===== src/rtl/csr_unit.sv =====
// Machine/supervisor CSR file and privilege-mode controller for the RV32I core.
// Combinational CSR read/legality check, registered state updates and trap/return redirect.
module csr_unit #(
  parameter logic [31:0] MTVEC_RST = 32'h0000_0100,
  parameter logic [31:0] MISA_VAL  = 32'h4014_0100
) (
  input  logic        clk,
  input  logic        rst,
  input  logic [1:0]  csr_op,
  input  logic [11:0] csr_addr,
  input  logic [31:0] csr_wdata,
  input  logic [1:0]  priv_ret,
  input  logic        exc_valid,
  input  logic [3:0]  exc_cause,
  input  logic [31:0] exc_pc,
  input  logic        retire_valid,
  output logic [31:0] csr_rdata,
  output logic        illegal,
  output logic        redirect_valid,
  output logic [31:0] redirect_pc,
  output logic [1:0]  priv_mode
);

  localparam logic [1:0]  PRIV_U = 2'b00;
  localparam logic [1:0]  PRIV_M = 2'b11;
  localparam logic [31:0] SSTATUS_MASK = 32'h0000_0122;

  logic [1:0]  priv;
  logic        sie, mie, spie, mpie, spp;
  logic [1:0]  mpp;
  logic [31:0] mtvec, mepc, mcause, mscratch;
  logic [31:0] stvec, sepc, scause, sscratch;
  logic [63:0] mcycle, minstret;
  logic [63:0] cycle_nxt, instret_nxt;
  logic [31:0] mstatus_val, rd_val, wval;
  logic        addr_ok, csr_active, csr_write, csr_illegal;
  logic        ret_active, ret_illegal, do_csr, do_mret, do_sret;

  assign priv_mode   = priv;
  assign mstatus_val = {19'b0, mpp, 2'b0, spp, mpie, 1'b0, spie, 1'b0, mie, 1'b0, sie, 1'b0};

  always_comb begin
    rd_val  = '0;
    addr_ok = 1'b1;
    case (csr_addr)
      12'h100: rd_val = mstatus_val & SSTATUS_MASK;
      12'h105: rd_val = stvec;
      12'h140: rd_val = sscratch;
      12'h141: rd_val = sepc;
      12'h142: rd_val = scause;
      12'h300: rd_val = mstatus_val;
      12'h301: rd_val = MISA_VAL;
      12'h305: rd_val = mtvec;
      12'h340: rd_val = mscratch;
      12'h341: rd_val = mepc;
      12'h342: rd_val = mcause;
      12'hB00: rd_val = mcycle[31:0];
      12'hB02: rd_val = minstret[31:0];
      12'hB80: rd_val = mcycle[63:32];
      12'hB82: rd_val = minstret[63:32];
      12'hF14: rd_val = '0;
      default: addr_ok = 1'b0;
    endcase
  end

  // csrrs with a zero mask is a pure read, so it may touch read-only space
  assign csr_active  = (csr_op == 2'b01) || (csr_op == 2'b10);
  assign csr_write   = (csr_op == 2'b01) || ((csr_op == 2'b10) && (csr_wdata != '0));
  assign csr_illegal = csr_active && (!addr_ok || (priv < csr_addr[9:8]) ||
                                      ((csr_addr[11:10] == 2'b11) && csr_write));
  assign ret_active  = (priv_ret == 2'b01) || (priv_ret == 2'b10);
  assign ret_illegal = ((priv_ret == 2'b01) && (priv != PRIV_M)) ||
                       ((priv_ret == 2'b10) && (priv == PRIV_U));

  assign illegal   = ret_active ? ret_illegal : csr_illegal;
  assign csr_rdata = csr_illegal ? '0 : rd_val;
  assign wval      = (csr_op == 2'b01) ? csr_wdata : (rd_val | csr_wdata);

  assign do_mret = !exc_valid && (priv_ret == 2'b01) && !ret_illegal;
  assign do_sret = !exc_valid && (priv_ret == 2'b10) && !ret_illegal;
  assign do_csr  = !exc_valid && !ret_active && csr_write && !csr_illegal;

  // a write to either half replaces the increment for the full 64-bit counter
  always_comb begin
    cycle_nxt   = mcycle + 64'd1;
    instret_nxt = minstret + {63'b0, retire_valid};
    if (do_csr) begin
      case (csr_addr)
        12'hB00: cycle_nxt   = {mcycle[63:32], wval};
        12'hB80: cycle_nxt   = {wval, mcycle[31:0]};
        12'hB02: instret_nxt = {minstret[63:32], wval};
        12'hB82: instret_nxt = {wval, minstret[31:0]};
        default: ;
      endcase
    end
  end

  always_ff @(posedge clk) begin
    if (rst) begin
      priv           <= PRIV_M;
      {sie, mie, spie, mpie, spp} <= '0;
      mpp            <= '0;
      mtvec          <= MTVEC_RST;
      mepc           <= '0;
      mcause         <= '0;
      mscratch       <= '0;
      stvec          <= '0;
      sepc           <= '0;
      scause         <= '0;
      sscratch       <= '0;
      mcycle         <= '0;
      minstret       <= '0;
      redirect_valid <= 1'b0;
      redirect_pc    <= '0;
    end else begin
      mcycle         <= cycle_nxt;
      minstret       <= instret_nxt;
      redirect_valid <= 1'b0;
      if (exc_valid) begin
        mepc           <= exc_pc & ~32'h3;
        mcause         <= {28'b0, exc_cause};
        mpie           <= mie;
        mie            <= 1'b0;
        mpp            <= priv;
        priv           <= PRIV_M;
        redirect_valid <= 1'b1;
        redirect_pc    <= {mtvec[31:2], 2'b00};
      end else if (do_mret) begin
        priv           <= mpp;
        mie            <= mpie;
        mpie           <= 1'b1;
        mpp            <= PRIV_U;
        redirect_valid <= 1'b1;
        redirect_pc    <= mepc;
      end else if (do_sret) begin
        priv           <= {1'b0, spp};
        sie            <= spie;
        spie           <= 1'b1;
        spp            <= 1'b0;
        redirect_valid <= 1'b1;
        redirect_pc    <= sepc;
      end else if (do_csr) begin
        case (csr_addr)
          12'h100: begin
            sie  <= wval[1];
            spie <= wval[5];
            spp  <= wval[8];
          end
          12'h105: stvec    <= wval & ~32'h3;
          12'h140: sscratch <= wval;
          12'h141: sepc     <= wval & ~32'h3;
          12'h142: scause   <= wval;
          12'h300: begin
            sie  <= wval[1];
            mie  <= wval[3];
            spie <= wval[5];
            mpie <= wval[7];
            spp  <= wval[8];
            if (wval[12:11] != 2'b10) mpp <= wval[12:11];
          end
          12'h305: mtvec    <= wval & ~32'h3;
          12'h340: mscratch <= wval;
          12'h341: mepc     <= wval & ~32'h3;
          12'h342: mcause   <= wval;
          default: ;
        endcase
      end
    end
  end

endmodule


===== config.mk =====
export PLATFORM = asap7
export DESIGN_NAME = csr_unit
export DESIGN_NICKNAME = d
export VERILOG_FILES = /design/src/rtl/csr_unit.sv
export SDC_FILE = /design/constraint.sdc
export NUM_CORES = 1
export LEC_CHECK = 0
export BUFFER_PORTS_ARGS = -buffer_cell BUFx2_ASAP7_75t_R
export CAP_MARGIN = 20
export CORE_MARGIN = 0.5
export CORE_UTILIZATION = 40
export CORNER = BC
export DETAILED_ROUTE_END_ITERATION = 16
export PLACE_DENSITY = 0.59
export SKIP_CTS_REPAIR_TIMING = 1
export SYNTH_ARGS = -nofsm -noshare
export SYNTH_HDL_FRONTEND = slang
export SYNTH_SLANG_ARGS = --single-unit

===== constraint.sdc =====
# times in ps, capacitances in fF
create_clock -name clk -period 380 [get_ports clk]
set_input_delay 19 -clock clk [delete_from_list [all_inputs] [get_ports clk]]
set_output_delay 19 -clock clk [all_outputs]
set_load 5 [all_outputs]

==> results of run 1 <==
==> cells in the mapped netlist, drive strengths merged <==
library cell	number	area share, %
AND2	91	2.1
AND3	67	1.6
AND4	46	1.2
AND5	14	0.43
AO21	81	1.9
AO211	5	0.31
AO22	10	0.35
AO221	21	0.81
AO222	4	0.19
AO32	59	1.8
AOI21	73	2.3
AOI211	50	2.3
AOI22	10	0.39
AOI221	5	0.27
BUF	292	5.9
DFFHQN	416	32
INV	225	2.6
NAND2	316	7.4
NAND3	16	0.68
NOR2	115	2.7
NOR3	8	0.34
OA21	132	3.6
OA211	310	9.6
OA22	40	1.6
OA222	43	2.0
OA31	2	0.12
OA33	32	1.2
OAI21	37	1.1
OAI22	15	0.58
OR2	82	1.9
OR3	229	5.4
OR4	134	3.7
OR5	39	1.2
TIELO	1	0.012
XNOR2	3	0.13
XOR2	2	0.085
==> per-layer routing <==
metal | wire length, µm | global-route usage, % | part of all wire [%]
M2 | 4917 | 38.22 | 33
M3 | 6777 | 32.32 | 45
M4 | 2551 | 8.373 | 17
M5 | 688 | 4.745 | 4.6
M6 | 57 | 0.2960 | 0.38
M7 | 45 | 0.3826 | 0.30
==> state kept, by name, summed over array words and instances, names as in the netlist <==
register	cells
redirect_pc	30
sscratch	32
mpie	1
spp	1
mepc	30
redirect_valid	1
spie	1
stvec	30
sie	1
mcycle	64
mscratch	32
scause	32
sepc	30
priv_mode	2
minstret	64
mpp	2
mie	1
mtvec	30
mcause	32
==> worst max-delay path, cell delays in order, from the launching register on <==
cell and delay (ps):
DFFHQNx2 43, OA211x2 30, AO21x2 25, AO21x1 18, AO21x2 26, AO21x1 22, AND2x2 28, BUFx4f 26
AOI21x1 17, BUFx2 23
==> cell families (layout without fill, tap and decap cells) <==
group	count (synthesis)	in the layout	synth area share [%]
compound gates	929	929	30.46
simple gates	1157	1157	28.56
other cells	1	2	0.01163
flops	416	416	32.26
xor+xnor	5	5	0.2132
buf+inv	517	705	8.498
==> metrics by stage <==
| step | total power, µW | area (µm²) | setup slack [ps] | TNS (ps) | hold WS, ps |
|---|---|---|---|---|---|
| after floorplan | 1965 | 376.1 | 69.94 | 0 | 21.53 |
| after global placement | 2066 | 388.3 | 28.06 | 0 | 35.12 |
| after detailed placement | 2068 | 388.3 | 26.36 | 0 | 35.04 |
| after CTS | 3424 | 399.3 | -18.80 | -252.1 | -51.81 |
| after global routing | 3513 | 409.6 | 6.006 | 0 | 0.1303 |
| final | 3473 | 409.6 | 8.733 | 0 | -1.548 |
==> report_power, final <==
group	switching, µW	internal (µW)
clock network	664	758
registers	21.3	1670
logic	228	132
==> final timing paths <==
path / start / to / slack (ps) / cells after the start
worst max-delay path: priv_mode[0] / csr_rdata[10] / 9 / 9
worst min-delay path: csr_wdata[11] / minstret[11] / -2 / 5
worst max register to register: minstret[29] / minstret[62] / 41 / 8
worst min register to register: redirect_pc[18] / redirect_pc[18] / 40 / 1
==> layout make-up <==
| cell class | instances | area, µm² |
|---|---|---|
| Clock inverter | 5 | 1.064 |
| Clock buffer | 37 | 9.944 |
| Sequential cell | 416 | 121.3 |
| Multi-Input combinational cell | 2091 | 222.8 |
| Inverter | 225 | 9.885 |
| Fill cell | 4588 | 524.5 |
| Tie cell | 2 | 0.08748 |
| Timing Repair Buffer | 438 | 36.29 |
| Tap cell | 283 | 8.252 |
==> impl_metrics.tcl, run 1 <==
set metrics [dict create \
    hpwl_um 11100 \
    slew_violations 0 \
    syn_area_um2 376.1 \
    end_kind "output pin" \
    grt-ovfl-total 0 \
    clockBufferDepth 3 \
    final_cell_mix "415 x DFFHQNx1, 315 x NAND2x1, 310 x OA211x2" \
    yosysUniqueCellTypes 46 \
    required_ps 361 \
    clockRootBuffer "BUFx8" \
    first_global_vias 27630 \
    wl_per_cell_um 4.300 \
    rsz0062_at_grt "false" \
    die_h_um 31.66 \
    grt_util_all_layers_pct 17.10 \
    io_buffers 151 \
    vias 34480 \
    finalWirelength_um 15040 \
    p_leak_uw 0.2787 \
    ir_worst_vdd_mv 4.641 \
    finalSetupViolations 0 \
    hold_violations 2 \
    cts_tree "done" \
    numCtsBuffers 24 \
    final_nets 3286 \
    flow.area_growth_from_synthesis_pct 8.925 \
    clk_pin_slew_worst_paths_ps 15 \
    yosys_warnings 1 \
    ys_seq_area_share_pct 32.26 \
    drc 0 \
    p_per_area_nw_per_um2 8478 \
    relSlewSlack_pct 31.90 \
    n_antenna_cell 0 \
    dieArea_um2 1002 \
    path_max_fanout 11 \
    fin_crit_sh_pct 97.70 \
    hold_slack_ps -1.548 \
    rows 113 \
    via_per_inst 9.859 \
    worst_pin_slew_ps 217.9 \
    max_freq_mhz 2693 \
    dp_cells 3315 \
    cap_violations 0 \
    drt_iter0_markers 1128 \
    initial_core_util_pct 40.26 \
    coreArea_um2 934.2 \
    clock_latency_ps 82 \
    critPathKind "reg2out" \
    ys_seq_elements 416 \
    violations "hold timing" \
    syn_area_per_cell_um2 0.1243 \
    final_cells 3497 \
    postLayoutCoreUtil_pct 43.85 \
    die_w_um 31.66 \
    fin_crit_ps 371.3 \
    hp-class "in2reg" \
    drive_gt1_share_pct 38.67 \
    grt_max_degree 89 \
    syn_inst 3025 \
    status "finished, violations left" \
    ios 156 \
    h-tree-depth 1 \
    layout_commonest_cell "DFFHQNx1" \
    dr.pass1.iters 5 \
    grt_pass1_wl_um 20060 \
    critPathLaunchType "register" \
    cts_sinks 416 \
    gp_congestion 0.6726 \
    detail-route-antenna-nets 0 \
    arrival_ps 352 \
    finClkSkew_ps 12.15 \
]
(Power assumes the default switching activity.)
==> run 2: changes to the inputs <==
Settings changed: CORE_ASPECT_RATIO from default to 0.75.
==> impl_metrics.tcl, run 2 (synthesis gave the netlist of run 1 again) <==
set metrics [dict create \
    layout_commonest_cell "DFFHQNx1" \
    crit_chain "OA211x2 > AO21x2 > AO21x1 > AO21x2 > AO21x2 > AND2x4 > BUFx6f > AOI21x1 > BUFx2" \
    cap_violations 0 \
    hp-class "in2reg" \
    setup_slack_ps -1.533 \
    rows 98 \
    crit_slowest_cell "DFFHQNx1" \
    max_stage_delay_ps 40 \
    cts_sinks 416 \
    p_leak_uw 0.2770 \
    drive_gt1_share_pct 38.84 \
    end_kind "output pin" \
    die_w_um 36.41 \
    drt_iter0_markers 1133 \
    arrival_ps 363 \
    fin_crit_ps 381.5 \
    dp_slack_ps 27.20 \
    initial_core_util_pct 40.25 \
    critPathKind "reg2out" \
    dr.pass1.iters 6 \
    critPathLaunchType "register" \
    detail-route-antenna-nets 0 \
    m4WireLength_um 3160 \
    r2r-end "minstret[57]" \
    dr_wl_m3_um 6323 \
    cts_tree "done" \
    numCtsBuffers 23 \
    startpoint "priv_mode[0]" \
    reg2reg_depth 9 \
    finalSetupViolations 1 \
    grt_util_all_layers_pct 17.59 \
    die_h_um 27.56 \
    ir_worst_vdd_mv 3.881 \
    postLayoutCoreUtil_pct 43.68 \
    finClkSkew_ps 11.38 \
    wl_per_cell_um 4.490 \
    crit_path_end "csr_rdata[10]" \
    dieArea_um2 1003 \
    relSlewSlack_pct 11.68 \
    final_cell_mix "416 x DFFHQNx1, 315 x NAND2x1, 310 x OA211x2" \
    finalWirelength_um 15570 \
    r2r_start "minstret[4]" \
    grt-ovfl-total 0 \
    io_buffers 151 \
    reg_top3 "mcycle (64), minstret (64)" \
    coreArea_um2 934.5 \
    final_nets 3292 \
    first_global_vias 27650 \
    place_area_um2 387.1 \
    m2_length_um 5281 \
    violations "setup timing" \
    p_per_area_nw_per_um2 8382 \
    ios 156 \
    gp_congestion 0.6967 \
    hp-start "exc_pc[18]" \
    rsz0062_at_grt "false" \
    n_antenna_cell 0 \
    drc 0 \
    flow.area_growth_from_synthesis_pct 8.537 \
    postLayoutCellArea_um2 408.2 \
    grt_pass1_wl_um 20480 \
    clk_pin_slew_worst_paths_ps 16 \
    path_max_fanout 16 \
    hpwl_um 11450 \
    worst_pin_slew_ps 282.6 \
    fin_crit_sh_pct 100.4 \
    clock_latency_ps 81 \
    required_ps 361 \
    max_freq_mhz 2621 \
    vias 35370 \
    r2r_slack_ps 31 \
    clockRootBuffer "BUFx8" \
    status "finished, violations left" \
    worst_path_most_repeated_cell "AO21x2" \
    grt_max_degree 89 \
    h-tree-depth 1 \
    slew_violations 0 \
    hold_slack_ps 3.145 \
    clockBufferDepth 3 \
    hold_violations 0 \
    via_per_inst 10.20 \
]
[run 2: final cells by class]
| class | count | area, µm² |
|---|---|---|
| multi-input combinational | 2091 | 222.9 |
| tap | 246 | 7.173 |
| clock inverter | 10 | 1.793 |
| sequential | 416 | 121.3 |
| tie | 2 | 0.08748 |
| fill | 4475 | 526.3 |
| clock buffer | 32 | 8.821 |
| timing repair buffer | 445 | 36.19 |
| inverter | 225 | 9.885 |
[run 2: how the worst min path moves through the flow]
stage,endpoint,slack [ps],depth (start not counted)
3_3_place_gp,mcause[3],35,2
6_report,mepc[18],3,7
4_1_cts,mcause[3],-47,2
3_5_place_dp,mcause[3],35,2
5_1_grt,mcause[3],0.6,6
2_1_floorplan,mcause[0],22,2
[run 2: critical path: cells and delay by family, from the launching register on]
kind	cells	cell delay (ps)
AO/OA/AOI/OAI	6	150
flip-flops	1	40
buffers and inverters	2	44
AND/OR/NAND/NOR	1	24
[run 2: per-layer routing]
metal  share of wire (%)  track usage, %  vias up
M2                    34           41.64    19170
M5                   4.6           4.508       43
M4                    20           10.98      496
M1                     -               -    11550
M7                  0.28          0.4377        -
M6                  0.30          0.3563       13
M3                    41           29.78     4106
[run 2: through the flow]
step / total power (µW) / cells / TNS [ps]
after global routing: 3454 / 3467 / 0
final: 3422 / 3467 / -1.533
after floorplan: 1965 / 3026 / 0
after CTS: 3366 / 3325 / -142.6
after global placement: 2071 / 3283 / 0
after detailed placement: 2072 / 3283 / 0
[run 2: report_power, final]
| part | leakage (µW) | total [µW] | internal [µW] | switching, µW |
|---|---|---|---|---|
| registers | 0.0683 | 1690 | 1670 | 23.0 |
| clock network | 0.00976 | 1360 | 681 | 682 |
| logic | 0.199 | 367 | 133 | 234 |
==> run 3: changes to the inputs <==
Settings changed: SETUP_SLACK_MARGIN from default to 20.0.
==> impl_metrics.tcl, run 3 (synthesis gave the netlist of run 1 again) <==
set metrics [dict create \
    flow.area_growth_from_synthesis_pct 8.711 \
    required_ps 361 \
    final_cell_mix "416 x DFFHQNx1, 315 x NAND2x1, 310 x OA211x2" \
    path_max_fanout 16 \
    drt_iter0_markers 1239 \
    hpwl_um 11450 \
    end_kind "output pin" \
    fin_crit_ps 361.7 \
    slew_violations 0 \
    clock_latency_ps 82 \
    arrival_ps 343 \
    worst_pin_slew_ps 291.8 \
    finClkSkew_ps 12.76 \
    dp_slack_ps 27.20 \
    coreArea_um2 934.5 \
    max_freq_mhz 2765 \
    layout_commonest_cell "DFFHQNx1" \
    vias 35440 \
    hp-start "exc_pc[18]" \
    r2r_slack_ps 32 \
    p_per_area_nw_per_um2 8379 \
    finalWirelength_um 15590 \
    r2r-end "minstret[57]" \
    critPathKind "reg2out" \
    h-tree-depth 1 \
    whs_endpoint "mepc[18]" \
    fillerInstances 4473 \
    clk_pin_slew_worst_paths_ps 16 \
    cap_violations 0 \
    n_antenna_cell 0 \
    initial_core_util_pct 40.25 \
    clockBufferDepth 3 \
    regArea_um2 121.3 \
    wl_per_cell_um 4.490 \
    multi_input_area_um2 222.9 \
    critPathLaunchType "register" \
    holdPathStages 7 \
    final_nets 3298 \
    grt-ovfl-total 0 \
    die_h_um 27.56 \
    totalPowerFinal_uw 3426 \
    numCtsBuffers 23 \
    io_buffers 151 \
    r2r_start "minstret[4]" \
    setup_slack_ps 18.28 \
    ir_worst_vdd_mv 3.871 \
    status "finished, final reports clean" \
    p_leak_uw 0.2777 \
    cts_sinks 416 \
    fin_crit_sh_pct 95.19 \
    reg2reg_depth 9 \
    clockRootBuffer "BUFx8" \
    dr.pass1.iters 7 \
    hold_violations 0 \
    relSlewSlack_pct 8.801 \
    via_per_inst 10.20 \
    cts_tree "done" \
    die_w_um 36.41 \
    hold_slack_ps 2.807 \
    drive_gt1_share_pct 38.95 \
    finalSetupViolations 0 \
    first_global_vias 27650 \
    dieArea_um2 1003 \
    postLayoutCoreUtil_pct 43.75 \
    drc 0 \
    ios 156 \
    setup_tns_ps 0 \
    hp-class "in2reg" \
    grt_max_degree 89 \
    gp_congestion 0.6967 \
    reg_top3 "mcycle (64), minstret (64)" \
    grt_pass1_wl_um 20480 \
    grt_util_all_layers_pct 17.59 \
    rows 98 \
    detail-route-antenna-nets 0 \
    rsz0062_at_grt "false" \
]
## run 3: changes by cell type in the layout (fill, tap and decap cells not counted), sizes merged
cell,previous run,this run
BUF,477,483
## run 3: worst max-delay path by stage
stage | from | endpoint | slack (ps) | depth (start not counted)
after floorplan | minstret[16] | minstret[26] | 70 | 8
after global placement | csr_addr[8] | mcycle[51] | 28 | 10
after detailed placement | csr_addr[1] | mcycle[19] | 27 | 10
after CTS | priv_mode[0] | csr_rdata[5] | -17 | 9
after global routing | priv_mode[0] | illegal | 21 | 9
final | priv_mode[0] | csr_rdata[10] | 18 | 9
## run 3: where the power goes
part | switching (µW) | internal [µW]
Clock | 683 | 681
Combinational | 235 | 136
Sequential | 23.0 | 1670
Total | 941 | 2480
## run 3: area by class of cell
type,count,share of cell area (%)
clock buffers,32,2.158
clock inverters,10,0.4386
inverters,225,2.418
multi-input cells,2091,54.53
flip-flops and latches,416,29.67
well taps,246,1.755
tie cells,2,0.02140
repair buffers,451,9.012
## run 3: layer usage
metal	up-vias	routed length [µm]	global-route usage (%)
M1	11560	-	-
M2	19210	5318	41.64
M3	4147	6361	29.78
M4	479	3124	10.98
M5	35	701	4.508
M6	11	43	0.3563
M7	-	44	0.4377
## run 3: worst max-delay path, cell delays in order, from the launching register on
cell and delay [ps]:
DFFHQNx1 38, OA211x2 30, AO21x2 26, AO21x1 20, AO21x2 22, AO21x2 26, AND2x4 23, BUFx12f 17
AOI21x1 18, BUFx3 20
## run 3: stage by stage
| stage | std cells | cell area [µm²] |
|---|---|---|
| finish | 3473 | 408.8 |
| global route | 3473 | 408.8 |
| CTS | 3325 | 397.7 |
| detailed placement | 3283 | 387.1 |
| global placement | 3283 | 387.1 |
| floorplan | 3026 | 376.1 |
